**config.mk**
```make
export PLATFORM = asap7
export DESIGN_NAME = rc4_session_ctrl
export DESIGN_NICKNAME = d
export VERILOG_FILES = /design/src/rtl/rc4_session_ctrl.sv
export SDC_FILE = /design/constraint.sdc
export NUM_CORES = 1
export LEC_CHECK = 0
export BUFFER_PORTS_ARGS = -buffer_cell BUFx2_ASAP7_75t_R
export CORE_MARGIN = 3
export CORE_UTILIZATION = 35
export CORNER = BC
export CTS_BUF_LIST = BUFx2_ASAP7_75t_R
export CTS_CLUSTER_SIZE = 14
export DETAILED_ROUTE_END_ITERATION = 8
export PLACE_DENSITY = 0.7
export SYNTH_ARGS = -nofsm -noshare
export SYNTH_HDL_FRONTEND = slang
export SYNTH_SLANG_ARGS = --single-unit
```
**constraint.sdc**
```tcl
# times in ps, capacitances in fF
create_clock -name clk -period 210 [get_ports clk]
set_input_delay 10.5 -clock clk [delete_from_list [all_inputs] [get_ports clk]]
set_output_delay 10.5 -clock clk [all_outputs]
set_load 0.5 [all_outputs]
```
**src/rtl/rc4_session_ctrl.sv**
```systemverilog
// rc4_session_ctrl: session sequencer for the RC4 keystream core.
// Takes a key/length configuration, fills the S-box RAM with the identity
// permutation, releases and starts the core, then XORs keystream bytes
// with the data stream until the programmed message length is emitted.
// Optional build macro RC4_DROP256_EN: discard the first 256 keystream
// bytes of each session before any data is processed.
//
// state | meaning
// IDLE  | core held in reset, waiting for a configuration
// FILL  | writing S[c] = c for c = 0..255
// ARM   | core out of reset, key presented, one cycle
// RUN   | core started, keystream XOR data stream
// FLUSH | last byte loaded, waiting for it to leave the output register
module rc4_session_ctrl #(
  parameter int KEY_BYTES_MAX = 4,
  parameter int KS_FIFO_DEPTH = 4
) (
  input  logic                       clk,
  input  logic                       rst_n,
  input  logic                       cfg_valid,
  output logic                       cfg_ready,
  input  logic [8*KEY_BYTES_MAX-1:0] cfg_key,
  input  logic [7:0]                 cfg_key_len,
  input  logic [15:0]                cfg_msg_len,
  input  logic                       abort,
  output logic                       init_wen,
  output logic [7:0]                 init_addr,
  output logic [7:0]                 init_wdata,
  output logic                       core_rst_n,
  output logic                       core_start,
  output logic [8*KEY_BYTES_MAX-1:0] core_key,
  output logic [7:0]                 core_key_len,
  input  logic                       ks_valid,
  input  logic [7:0]                 ks_data,
  output logic                       ks_ready,
  input  logic                       din_valid,
  input  logic [7:0]                 din_data,
  output logic                       din_ready,
  output logic                       dout_valid,
  output logic [7:0]                 dout_data,
  output logic                       dout_last,
  input  logic                       dout_ready,
  output logic                       busy,
  output logic                       err,
  output logic                       done
);
  localparam int PW = $clog2(KS_FIFO_DEPTH);

  typedef enum logic [2:0] {S_IDLE, S_FILL, S_ARM, S_RUN, S_FLUSH} state_t;

  state_t                       state_q, state_d;
  logic                         alive_q;
  logic [7:0]                   fill_q, fill_d;
  logic [8*KEY_BYTES_MAX-1:0]   key_q, key_d;
  logic [7:0]                   klen_q, klen_d;
  logic [15:0]                  remain_q, remain_d;
  logic                         err_q, err_d;
  logic [7:0]                   mem_q [KS_FIFO_DEPTH];
  logic [PW-1:0]                wptr_q, wptr_d, rptr_q, rptr_d;
  logic [PW:0]                  occ_q, occ_d;
  logic                         dv_q, dv_d, dl_q, dl_d;
  logic [7:0]                   dd_q, dd_d;
  logic                         cfg_legal, drop_done, ks_take, ks_push;
  logic                         din_fire, dout_fire, fifo_full, fifo_empty;

`ifdef RC4_DROP256_EN
  logic [8:0] drop_q, drop_d;
  assign drop_done = drop_q[8];
`else
  assign drop_done = 1'b1;
`endif

  assign cfg_legal  = (cfg_key_len != 8'd0) && (cfg_key_len <= 8'(KEY_BYTES_MAX)) &&
                      (cfg_msg_len != 16'd0);
  assign fifo_full  = (occ_q == (PW+1)'(KS_FIFO_DEPTH));
  assign fifo_empty = (occ_q == '0);

  assign cfg_ready    = alive_q && (state_q == S_IDLE);
  assign busy         = (state_q != S_IDLE);
  assign err          = err_q;
  assign init_wen     = (state_q == S_FILL);
  assign init_addr    = fill_q;
  assign init_wdata   = fill_q;
  assign core_rst_n   = (state_q == S_ARM) || (state_q == S_RUN) || (state_q == S_FLUSH);
  assign core_start   = (state_q == S_RUN);
  assign core_key     = key_q;
  assign core_key_len = klen_q;

  // While dropping, keystream is sunk unconditionally and never reaches the FIFO.
  assign ks_ready  = (state_q == S_RUN) && (drop_done ? !fifo_full : 1'b1);
  assign ks_take   = ks_valid && ks_ready;
  assign ks_push   = ks_take && drop_done;
  assign din_ready = (state_q == S_RUN) && drop_done && !fifo_empty && (!dv_q || dout_ready);
  assign din_fire  = din_valid && din_ready;
  assign dout_fire = dv_q && dout_ready;
  assign done      = (state_q == S_FLUSH) && dout_fire && !abort;

  assign dout_valid = dv_q;
  assign dout_data  = dd_q;
  assign dout_last  = dl_q;

  // Next-state, FIFO pointer and output-register logic.
  always_comb begin
    state_d  = state_q;
    fill_d   = fill_q;
    key_d    = key_q;
    klen_d   = klen_q;
    remain_d = remain_q;
    err_d    = err_q;
    wptr_d   = wptr_q + PW'(ks_push);
    rptr_d   = rptr_q + PW'(din_fire);
    occ_d    = occ_q + (PW+1)'(ks_push) - (PW+1)'(din_fire);
    dv_d     = dv_q;
    dd_d     = dd_q;
    dl_d     = dl_q;
`ifdef RC4_DROP256_EN
    drop_d   = drop_q;
    if (state_q != S_RUN)
      drop_d = '0;
    else if (ks_take && !drop_done)
      drop_d = drop_q + 9'd1;
`endif

    if (din_fire) begin
      dv_d     = 1'b1;
      dd_d     = din_data ^ mem_q[rptr_q];
      dl_d     = (remain_q == 16'd1);
      remain_d = remain_q - 16'd1;
    end else if (dout_fire) begin
      dv_d = 1'b0;
      dl_d = 1'b0;
    end

    case (state_q)
      S_IDLE: begin
        fill_d = '0;
        if (cfg_valid && cfg_ready) begin
          if (cfg_legal) begin
            key_d    = cfg_key;
            klen_d   = cfg_key_len;
            remain_d = cfg_msg_len;
            err_d    = 1'b0;
            state_d  = S_FILL;
          end else begin
            err_d = 1'b1;
          end
        end
      end
      S_FILL: begin
        fill_d = fill_q + 8'd1;
        if (fill_q == 8'd255) state_d = S_ARM;
      end
      S_ARM:   state_d = S_RUN;
      S_RUN:   if (din_fire && (remain_q == 16'd1)) state_d = S_FLUSH;
      S_FLUSH: begin
        if (dout_fire) begin
          state_d = S_IDLE;
          wptr_d  = '0;
          rptr_d  = '0;
          occ_d   = '0;
        end
      end
      default: state_d = S_IDLE;
    endcase

    // Abort wins over everything else outside IDLE; err is left alone.
    if (abort && (state_q != S_IDLE)) begin
      state_d = S_IDLE;
      wptr_d  = '0;
      rptr_d  = '0;
      occ_d   = '0;
      dv_d    = 1'b0;
      dd_d    = '0;
      dl_d    = 1'b0;
    end
  end

  // State and datapath registers.
  always_ff @(posedge clk or negedge rst_n) begin
    if (!rst_n) begin
      state_q  <= S_IDLE;
      alive_q  <= 1'b0;
      fill_q   <= '0;
      key_q    <= '0;
      klen_q   <= '0;
      remain_q <= '0;
      err_q    <= 1'b0;
      wptr_q   <= '0;
      rptr_q   <= '0;
      occ_q    <= '0;
      dv_q     <= 1'b0;
      dd_q     <= '0;
      dl_q     <= 1'b0;
    end else begin
      state_q  <= state_d;
      alive_q  <= 1'b1;
      fill_q   <= fill_d;
      key_q    <= key_d;
      klen_q   <= klen_d;
      remain_q <= remain_d;
      err_q    <= err_d;
      wptr_q   <= wptr_d;
      rptr_q   <= rptr_d;
      occ_q    <= occ_d;
      dv_q     <= dv_d;
      dd_q     <= dd_d;
      dl_q     <= dl_d;
    end
  end

  // Keystream FIFO storage.
  always_ff @(posedge clk or negedge rst_n) begin
    if (!rst_n) begin
      for (int i = 0; i < KS_FIFO_DEPTH; i++) mem_q[i] <= '0;
    end else if (ks_push) begin
      mem_q[wptr_q] <= ks_data;
    end
  end

`ifdef RC4_DROP256_EN
  // Count of keystream bytes discarded this session.
  always_ff @(posedge clk or negedge rst_n) begin
    if (!rst_n) drop_q <= '0;
    else        drop_q <= drop_d;
  end
`endif

endmodule

```
==> qor.yml, run 1 <==
run_status:
  status: "finished, violations left"
  violations: "setup timing"
timing:
  slew_violations: 0
  slew_headroom: 0.462
  finalWorstSetupSlack_ps: -12.2
  setup_viol_count_final: 37
  period_share: 1.06
  fmax_mhz: 4500
  totalNegativeSetupSlack_ps: -158
  grt_setup_unrepaired: "yes"
  layout_skew_ps: 6.87
  min_period_ps: 222
  transition_time_at_the_pin_with_the_least_slew_margin_ps: 172
  report.final.hold_viol_count: 0
setup_path:
  critical_path.slowest_cell: "DFFASRHQNx1"
  critPathTopFamily: "buffers and inverters"
  endpoint_kind: "primary output"
  worst-r2r-setup-slack_ps: -12
  worst_ep_arrival_time_ps: 212
  critPathKind: "reg -> out"
  critPathBufInv: 6
  critical_path_peak_fanout: 3
  cp.required_ps: 200
  endpoint_of_the_most_critical_register_to_register_path: "state_q[0]"
  critical_path.max_stage_delay_ps: 48
  timing.critical_path.from_type: "flop"
  r2r-start: "state_q[2]"
  reg2reg_depth: 9
  cp_cell_sequence: "BUFx3 > BUFx6f > INVx3 > AND3x1 > INVx1 > OR3x1 > INVx1 > BUFx3"
logic_synthesis:
  synth_top_area_cell: "DFFASRHQNx1"
  netlist_instances: 632
  synth_seq_cells: 118
  netlist_top_cells_area: "DFFASRHQNx1 (49%), AO21x1 (6.1%), NAND2x1 (5.5%)"
  synth.cell_area_um2: 90.7
  synth_sequential_area_ratio: 0.493
  synth.avg_cell_area_um2: 0.144
  synth_top_area_frac: 0.493
  synth_cell_types: 41
  synth-warning-count: 1
final_layout:
  layout.nets: 1305
  share_of_post_route_cells_with_drive_strength_above_1: 0.536
  fillCellCount: 1165
  final_common_cell: "BUFx2"
  final_cell_area_um2: 140
  antenna_cells: 0
  layout_common_cells: "BUFx2 (417), TIEHIx1 (119), DFFASRHQNx1 (118)"
  syn2layout_area_growth_pct: 54.3
  final_cell_count_no_fill: 1354
power:
  pwr-share-seq: 0.380
  cellLeakagePower_nw: 86.5
  sw_frac_of_total: 0.363
  peakVddDrop_mv: 8.90
  share_clk_of_total_power: 0.189
  comb_power_share: 0.431
  internal-power_w: 0.00179
  power-per-cell-area_nw_per_um2: 20100
  overall_power_after_layout_w: 0.00282
  total_switching_power_w: 0.00102
clock_tree:
  cts_root_buffer: "BUFx2"
  tritoncts_num_sinks: 118
  worst_skew_late_latency_ps: 61
  path_clk_slew_ps: 29
  tritoncts: "done"
  tritoncts.num_buffers: 17
  cts.path.max_buffers: 2
  htree_num_levels: 4
grt:
  first_global_vias: 7541
  globalRouteTotalUtil: 0.0651
  grt_pass1_wl_um: 4050
  gr-total-overflow: 0
  grt_max_degree: 46
detailed_routing:
  antenna_violating_nets_remaining: 0
  m3_wirelength_um: 1350
  drt_iter0_drc: 169
  detail_route.drc_violations: 0
  detail_route.first_pass.iterations: 4
  drt_via_density: 6.14
  routed-via-count: 8312
  m2Wirelength_um: 964
  wl_per_cell_um: 2.05
  routed_wirelength_um: 2780
  route.m4.wl_um: 293
floorplanning:
  die_area_um2: 488
  chipWidth_um: 22.1
  placementRows: 58
  core_um2: 251
  height_of_the_die_um: 22.1
  floorplan.io_pins: 154
  floorplan.initialDensity: 0.361
min_path:
  min_from: "ks_data[6]"
  min_path_cells: 5
  hold-path-endpoint: "mem_q[22]"
  worstHoldPathType: "in -> reg"
flow_run:
  maxCapViolCount: 0
placement:
  finalWeightedCongestion: 0.543
  hpwlAfterDp_um: 1860
  place.detailed.instances: 1051
  port_buffers: 153
  post_dp_cell_area_um2: 114
final cells by class:
cell class                      instances  area, um2  area share
Multi-Input combinational cell        384       40.1       0.286
Inverter                               91       4.16      0.0297
Sequential cell                       118       44.7       0.319
Tap cell                              116       3.38      0.0242
Tie cell                              119       5.21      0.0372
Timing Repair Buffer                  495       39.6       0.283
Clock buffer                           17       1.24     0.00885
Clock inverter                         14       1.65      0.0118
cells by family after synthesis:
kind of cell | count (synthesis) | share of synthesized area
other | 1 | 0.000482
XOR/XNOR | 14 | 0.0247
flip-flops | 118 | 0.493
AND/OR/NAND/NOR | 202 | 0.208
AO/OA/AOI/OAI | 168 | 0.194
buffers and inverters | 129 | 0.0792
worst register-to-register path: cells and delay by family, from the launching register on:
family	cells	stage delay, ps
AND/OR/NAND/NOR	3	69
AO/OA/AOI/OAI	3	48
flip-flops	1	48
buffers and inverters	3	47
through the flow:
step,setup slack [ps],hold WS (ps),util
after floorplan,-15.3,-6.40,-
after global placement,-7.81,25.3,0.456
after detailed placement,-10.5,25.5,0.456
after CTS,-13.3,-16.1,0.541
after global routing,-22.0,0.0266,0.558
final,-12.2,3.45,0.558
Yosys cell counts (all sizes together):
| library cell | count |
|---|---|
| AND4 | 3 |
| NOR2 | 43 |
| OAI21 | 14 |
| OR5 | 3 |
| OA21 | 41 |
| NOR3 | 2 |
| OR4 | 9 |
| XOR2 | 1 |
| AND3 | 21 |
| AO33 | 1 |
| OAI22 | 1 |
| AO221 | 5 |
| OR3 | 22 |
| TIEHI | 1 |
| INV | 91 |
| AND2 | 25 |
| AND5 | 4 |
| OA22 | 1 |
| XNOR2 | 13 |
| OA211 | 24 |
| NAND3 | 4 |
| DFFASRHQN | 118 |
| OR2 | 8 |
| NAND2 | 58 |
| AOI21 | 11 |
| AO21 | 64 |
| AO32 | 2 |
| BUF | 38 |
| AO22 | 1 |
| AOI211 | 2 |
| AO211 | 1 |
repair_timing:
item	CTS	global route
gates cloned	2	2
setup buffers	11	6
setup endpoints to repair	76	79
endpoints found under the hold margin	156	28
pin swaps	10	12
hold buffers	220	32
gates resized for setup	35	19
worst max-delay path by stage:
stage,depth (start not counted),start,slack [ps],to
after global placement,11,state_q[0],-8,remain_q[11]
after detailed placement,11,state_q[0],-11,remain_q[13]
after CTS,8,state_q[2],-13,done
after global routing,8,state_q[2],-22,done
after floorplan,10,state_q[0],-15,state_q[0]
final,8,state_q[2],-12,done
state kept, by name (all words and copies together) (netlist names):
register,cells
dout_valid,1
rptr_q,2
wptr_q,2
remain_q,16
core_key,32
alive_q,1
occ_q,3
dout_data,8
init_addr,8
state_q,3
dout_last,1
mem_q,32
core_key_len,8
err,1
power groups by stage:
| stage | combinational, W | sequential (W) | clock, W |
|---|---|---|---|
| 2_1_floorplan | 0.000677 | 0.00109 | 0 |
| 3_3_place_gp | 0.00101 | 0.00109 | 0 |
| 3_5_place_dp | 0.00101 | 0.00109 | 0 |
| 4_1_cts | 0.00117 | 0.00107 | 0.000536 |
| 5_1_grt | 0.00127 | 0.00108 | 0.000562 |
| 6_report | 0.00122 | 0.00107 | 0.000531 |
layer usage:
layer	track usage	up-vias	part of all wire
M3	0.130	543	0.49
M4	0.0236	133	0.11
M2	0.138	4485	0.35
M5	0.0259	0	0.063
M1	-	3151	-
M7	0	-	0
M6	0	0	0
Note: power is estimated with default switching activity, not from simulation.
==> inputs of run 2 (changes only) <==
--- a/config.mk
+++ b/config.mk
@@ -12,7 +12,7 @@
 export CTS_BUF_LIST = BUFx2_ASAP7_75t_R
 export CTS_CLUSTER_SIZE = 14
 export DETAILED_ROUTE_END_ITERATION = 8
-export PLACE_DENSITY = 0.7
+export PLACE_DENSITY = 0.67
 export SYNTH_ARGS = -nofsm -noshare
 export SYNTH_HDL_FRONTEND = slang
 export SYNTH_SLANG_ARGS = --single-unit
==> run 2 against run 1 <==
The run still ends with setup timing unresolved. Clock skew hardly changed. Sequential share of layout area up 0.33 points. Critical path depth is 1 higher. Worst hold slack better by 1.2 ps. Sequential power barely moved. Register-to-register slack worse by 5 ps. Count of clock-buffer cells in the layout unchanged. Flip-flop and latch count is the same. Utilization decreased by 0.57 points. Setup slack lost 4.0 ps. Global-route usage increased by 0.068 points.
==> qor.yml, run 2 (same netlist as run 1, synthesis figures left out) <==
timing:
  transition_time_at_the_pin_with_the_least_slew_margin_ps: 110  # -62.1 ps
  slew_violations: 0  # unchanged
  finalWorstSetupSlack_ps: -16.2  # -3.97 ps
  grt_setup_unrepaired: "yes"
  min_period_ps: 226  # +3.97 ps
  layout_skew_ps: 6.91  # +0.0435 ps
  slew_headroom: 0.656  # +0.194
  timing.hold.ws_ps: 4.60  # +1.15 ps
  fmax_mhz: 4420  # -1.8%
  report.final.hold_viol_count: 0  # unchanged
  period_share: 1.08  # +0.0189
  totalNegativeSetupSlack_ps: -454  # -297 ps
  setup_viol_count_final: 50  # +35%
detailed_routing:
  drt_iter0_drc: 123  # -27%
  routed-via-count: 8225  # -1.0%
  drt_via_density: 6.11  # -0.46%
  routed_wirelength_um: 2760  # -0.65%
  detail_route.first_pass.iterations: 4  # unchanged
  wl_per_cell_um: 2.05  # about the same
  antenna_violating_nets_remaining: 0  # unchanged
  detail_route.drc_violations: 0  # unchanged
clock_tree:
  cts.path.max_buffers: 2  # unchanged
  worst_skew_late_latency_ps: 61  # about the same
  tritoncts: "done"
  path_clk_slew_ps: 30  # about the same
  tritoncts_num_sinks: 118  # unchanged
  tritoncts.num_buffers: 17  # unchanged
  htree_num_levels: 4  # unchanged
  cts_root_buffer: "BUFx2"
power:
  power-per-cell-area_nw_per_um2: 20200  # +0.34%
  peakVddDrop_mv: 10.6  # +19%
  cellLeakagePower_nw: 84.7  # -2.1%
  overall_power_after_layout_w: 0.00280  # -0.68%
final_layout:
  final_cell_area_um2: 139  # -1.0%
  final_common_cell: "BUFx2"
  syn2layout_area_growth_pct: 52.8
  layout_common_cells: "BUFx2 (418), TIEHIx1 (119), DFFASRHQNx1 (118)"
  share_of_post_route_cells_with_drive_strength_above_1: 0.530  # -0.00627
  layout.nets: 1297  # -0.61%
  antenna_cells: 0  # unchanged
  final_core_utilization: 0.552  # -0.00569
setup_path:
  r2r-start: "state_q[0]"
  endpoint_of_the_most_critical_register_to_register_path: "core_key[12]"
  critPathKind: "reg -> reg"
  timing.critical_path.from_type: "flop"
  worst_ep_arrival_time_ps: 271  # +60 ps
  worst-r2r-setup-slack_ps: -16  # -5 ps
  endpoint_kind: "flop"
  reg2reg_depth: 9  # unchanged
  cp.required_ps: 255  # +56 ps
  critPathLaunch: "state_q[0]"
  critical_path_peak_fanout: 20  # +17
floorplanning:
  chipWidth_um: 22.1  # unchanged
  height_of_the_die_um: 22.1  # unchanged
  floorplan.initialDensity: 0.361  # unchanged
  core_um2: 251  # unchanged
  placementRows: 58  # unchanged
  floorplan.io_pins: 154  # unchanged
  die_area_um2: 488  # unchanged
grt:
  grt_max_degree: 34  # -26%
  globalRouteTotalUtil: 0.0658  # +0.000685
  first_global_vias: 7582  # +0.54%
  grt_pass1_wl_um: 4040  # -0.22%
  gr-total-overflow: 0  # unchanged
min_path:
  worstHoldPathType: "in -> reg"
  min_from: "abort"
  hold-path-endpoint: "state_q[1]"
  min_path_cells: 6  # +1
placement:
  hpwlAfterDp_um: 1880  # +1.1%
  finalWeightedCongestion: 0.538  # -0.92%
  port_buffers: 153  # unchanged
  post_dp_cell_area_um2: 114  # -0.18%
run_status:
  violations: "setup timing"
  status: "finished, violations left"
flow_run:
  maxCapViolCount: 0  # unchanged
[run 2: metal layers]
metal  up-vias  GRT usage  routed length (um)
M1        3137          -                   -
M2        4433      0.135                 948
M6           0          0                   0
M3         518      0.132                1370
M4         137     0.0238                 274
M5           0     0.0308                 174
M7           -          0                   0
[run 2: worst max-delay path by stage]
stage | cells after the start | slack (ps) | end
after global routing | 8 | -24 | done
after floorplan | 10 | -15 | state_q[0]
after CTS | 8 | -16 | done
final | 9 | -16 | core_key[12]
after global placement | 9 | -10 | state_q[0]
after detailed placement | 9 | -12 | state_q[0]
[run 2: power by group]
group | internal, W | switching (W) | total [W]
clock network | 0.000153 | 0.000375 | 0.000528
registers | 0.000946 | 0.000124 | 0.00107
logic | 0.000683 | 0.000516 | 0.00120
total | 0.00178 | 0.00101 | 0.00280
[run 2: timing repair]
| action | in CTS | in global routing |
|---|---|---|
| setup buffers | 8 | 3 |
| resized for setup | 23 | 18 |
| setup endpoints to repair | 90 | 96 |
| hold buffers | 219 | 34 |
| hold endpoints to repair | 203 | 33 |
| gates cloned | 2 | 1 |
| pin swaps | 11 | 5 |
[run 2: worst max-delay path, cell delays in order (launching register included)]
cell	delay, ps
DFFASRHQNx1	47
BUFx6f	18
BUFx6f	14
NAND3x1	21
OR3x2	20
AOI211x1	14
BUFx6f	24
BUFx6f	21
NOR2x1	10
AO21x1	13
[run 2: metrics by stage]
step	instances	worst slack (ps)
after CTS	1308	-16.0
after floorplan	750	-15.3
after global routing	1346	-23.8
after detailed placement	1048	-12.0
final	1346	-16.2
after global placement	1048	-9.78
[run 2: final cells by class]
class | count | area, um2
multi-input cells | 385 | 39.9
flip-flops and latches | 118 | 44.7
well taps | 116 | 3.38
repair buffers | 486 | 38.4
clock inverters | 14 | 1.63
inverters | 91 | 4.17
fillers | 1247 | 113
tie cells | 119 | 5.21
clock buffers | 17 | 1.24
==> inputs of run 3 (changes only) <==
--- a/config.mk
+++ b/config.mk
@@ -13,6 +13,7 @@
 export CTS_CLUSTER_SIZE = 14
 export DETAILED_ROUTE_END_ITERATION = 8
 export PLACE_DENSITY = 0.67
+export SKIP_LAST_GASP = 1
 export SYNTH_ARGS = -nofsm -noshare
 export SYNTH_HDL_FRONTEND = slang
 export SYNTH_SLANG_ARGS = --single-unit
==> run 3 against run 2 <==
The flow still finishes with violations (setup timing). Clock skew is 0.069 ps higher. Final cell count about the same. Maximum frequency shrank 0.23%. Setup slack got worse by 0.53 ps. Global-route usage did not move. Count of clock-buffer cells in the layout is the same. Register-to-register slack about the same. Sequential power about the same. Clock power about the same. Utilization down 0.058 points.
==> qor.yml, run 3 (same netlist as run 1, synthesis figures left out) <==
grt:
  gr-usage-m3: 0.132  # unchanged
  grt_max_degree: 34  # unchanged
  globalRouteTotalUtil: 0.0658  # unchanged
  grt_pass1_wl_um: 4040  # unchanged
  global_route.peak_usage_layer: "M2"
  gr-total-overflow: 0  # unchanged
  first_global_vias: 7582  # unchanged
  use_m4: 0.0238  # unchanged
  routing_usage_on_m2: 0.135  # unchanged
setup_path:
  critical_path_peak_fanout: 20  # unchanged
  endpoint_of_the_most_critical_register_to_register_path: "core_key[12]"
  worst_ep_arrival_time_ps: 272  # about the same
  reg2reg_depth: 9  # unchanged
  r2r-start: "state_q[0]"
  worst-r2r-setup-slack_ps: -17  # about the same
  critPathLaunch: "state_q[0]"
  cp.required_ps: 255  # about the same
  timing.critical_path.from_type: "flop"
  critPathKind: "reg -> reg"
  timing.critical_path.to: "core_key[12]"
  endpoint_kind: "flop"
power:
  total_switching_power_w: 0.00101  # about the same
  comb_power_share: 0.428  # about the same
  peakVddDrop_mv: 10.6  # about the same
  internal-power_w: 0.00178  # about the same
  share_clk_of_total_power: 0.189  # about the same
  power-per-cell-area_nw_per_um2: 20200  # +0.11%
  cellLeakagePower_nw: 84.5  # -0.17%
  pwr-share-seq: 0.383  # about the same
  sw_frac_of_total: 0.363  # about the same
final_layout:
  fillCellCount: 1249  # +0.16%
  final_cell_area_um2: 138  # -0.11%
  layout.nets: 1298  # +0.077%
  multi_input_area_um2: 39.7  # -0.62%
  antenna_cells: 0  # unchanged
  final_common_cell: "BUFx2"
  layout_common_cells: "BUFx2 (419), TIEHIx1 (119), DFFASRHQNx1 (118)"
  layout.area.seq_um2: 44.7  # unchanged
  share_of_post_route_cells_with_drive_strength_above_1: 0.530  # about the same
  final_core_utilization: 0.551  # -0.000580
  syn2layout_area_growth_pct: 52.6
floorplanning:
  placementRows: 58  # unchanged
  core_um2: 251  # unchanged
  die_area_um2: 488  # unchanged
  floorplan.initialDensity: 0.361  # unchanged
  floorplan.io_pins: 154  # unchanged
  chipWidth_um: 22.1  # unchanged
  height_of_the_die_um: 22.1  # unchanged
clock_tree:
  tritoncts.num_buffers: 17  # unchanged
  path_clk_slew_ps: 30  # about the same
  worst_skew_late_latency_ps: 61  # about the same
  tritoncts: "done"
  htree_num_levels: 4  # unchanged
  cts.path.max_buffers: 2  # unchanged
  cts_root_buffer: "BUFx2"
  tritoncts_num_sinks: 118  # unchanged
flow_run:
  maxCapViolCount: 0  # unchanged
placement:
  post_dp_cell_area_um2: 114  # unchanged
  port_buffers: 153  # unchanged
  hpwlAfterDp_um: 1880  # unchanged
  dp_slack_ps: -12.0  # unchanged
  finalWeightedCongestion: 0.538  # unchanged
timing:
  slew_headroom: 0.657  # about the same
  slew_violations: 0  # unchanged
  period_share: 1.08  # +0.00252
  grt_setup_unrepaired: "yes"
  setup_viol_count_final: 53  # +6.0%
  fmax_mhz: 4410  # -0.23%
  finalWorstSetupSlack_ps: -16.7  # -0.530 ps
  totalNegativeSetupSlack_ps: -459  # -4.88 ps
  min_period_ps: 227  # +0.529 ps
  report.final.hold_viol_count: 0  # unchanged
  transition_time_at_the_pin_with_the_least_slew_margin_ps: 110  # -0.190 ps
  layout_skew_ps: 6.98  # +0.0689 ps
detailed_routing:
  detail_route.drc_violations: 0  # unchanged
  routed-via-count: 8185  # -0.49%
  drt_via_density: 6.08  # -0.56%
  detail_route.first_pass.iterations: 4  # unchanged
  drt_iter0_drc: 127  # +3.3%
  routed_wirelength_um: 2750  # -0.58%
  antenna_violating_nets_remaining: 0  # unchanged
  wl_per_cell_um: 2.04  # -0.65%
run_status:
  status: "finished, violations left"
  violations: "setup timing"
min_path:
  worstHoldPathType: "in -> reg"
==> run 3: what timing repair did <==
item / in CTS / in global routing
setup buffers: 8 / 4
hold buffers: 219 / 35
gates cloned: 2 / 0
pin swaps: 11 / 7
endpoints found under the setup margin: 90 / 97
hold endpoints to repair: 203 / 34
gates resized for setup: 22 / 16
==> run 3: critical path: stages (launching register included) <==
cell and delay [ps]:
DFFASRHQNx1 47, BUFx6f 18, BUFx6f 14, NAND3x1 21, OR3x2 20, AOI211x1 14
BUFx6f 24, BUFx6f 21, NOR2x1 10, AO21x1 13
==> run 3: per-layer routing <==
layer	vias up	routed length [um]
M1	3138	-
M5	0	175
M4	138	273
M3	516	1350
M6	0	0
M7	-	0
M2	4393	946
==> run 3: worst min path at each step <==
stage / startpoint / to / slack [ps] / cells past startpoint
2_1_floorplan: rst_n / alive_q / -6 / 0
3_3_place_gp: rst_n / init_addr[5] / 24 / 1
3_5_place_dp: rst_n / init_addr[0] / 23 / 1
4_1_cts: cfg_key[17] / core_key[17] / -17 / 4
5_1_grt: cfg_msg_len[10] / remain_q[10] / 0.2 / 5
6_report: abort / state_q[0] / 4 / 5
==> run 3: layout make-up <==
cell class | instances | share of cell area
flip-flops and latches | 118 | 0.323
well taps | 116 | 0.0244
inverters | 91 | 0.0301
repair buffers | 488 | 0.278
multi-input cells | 384 | 0.286
clock buffers | 17 | 0.00895
tie cells | 119 | 0.0376
clock inverters | 14 | 0.0118
==> run 3: power groups by stage <==
| stage | clock (W) | sequential (W) | combinational (W) |
|---|---|---|---|
| after global placement | 0 | 0.00109 | 0.00101 |
| final | 0.000529 | 0.00107 | 0.00120 |
| after detailed placement | 0 | 0.00109 | 0.00102 |
| after floorplan | 0 | 0.00109 | 0.000677 |
| after global routing | 0.000562 | 0.00108 | 0.00126 |
| after CTS | 0.000537 | 0.00107 | 0.00117 |
==> run 3: per-stage QoR <==
| step | std cells | hold slack [ps] | total power (W) |
|---|---|---|---|
| floorplan | 750 | -6.40 | 0.00176 |
| global placement | 1048 | 24.0 | 0.00210 |
| detailed placement | 1048 | 23.5 | 0.00211 |
| CTS | 1308 | -17.0 | 0.00277 |
| global route | 1347 | 0.233 | 0.00291 |
| finish | 1347 | 4.23 | 0.00280 |
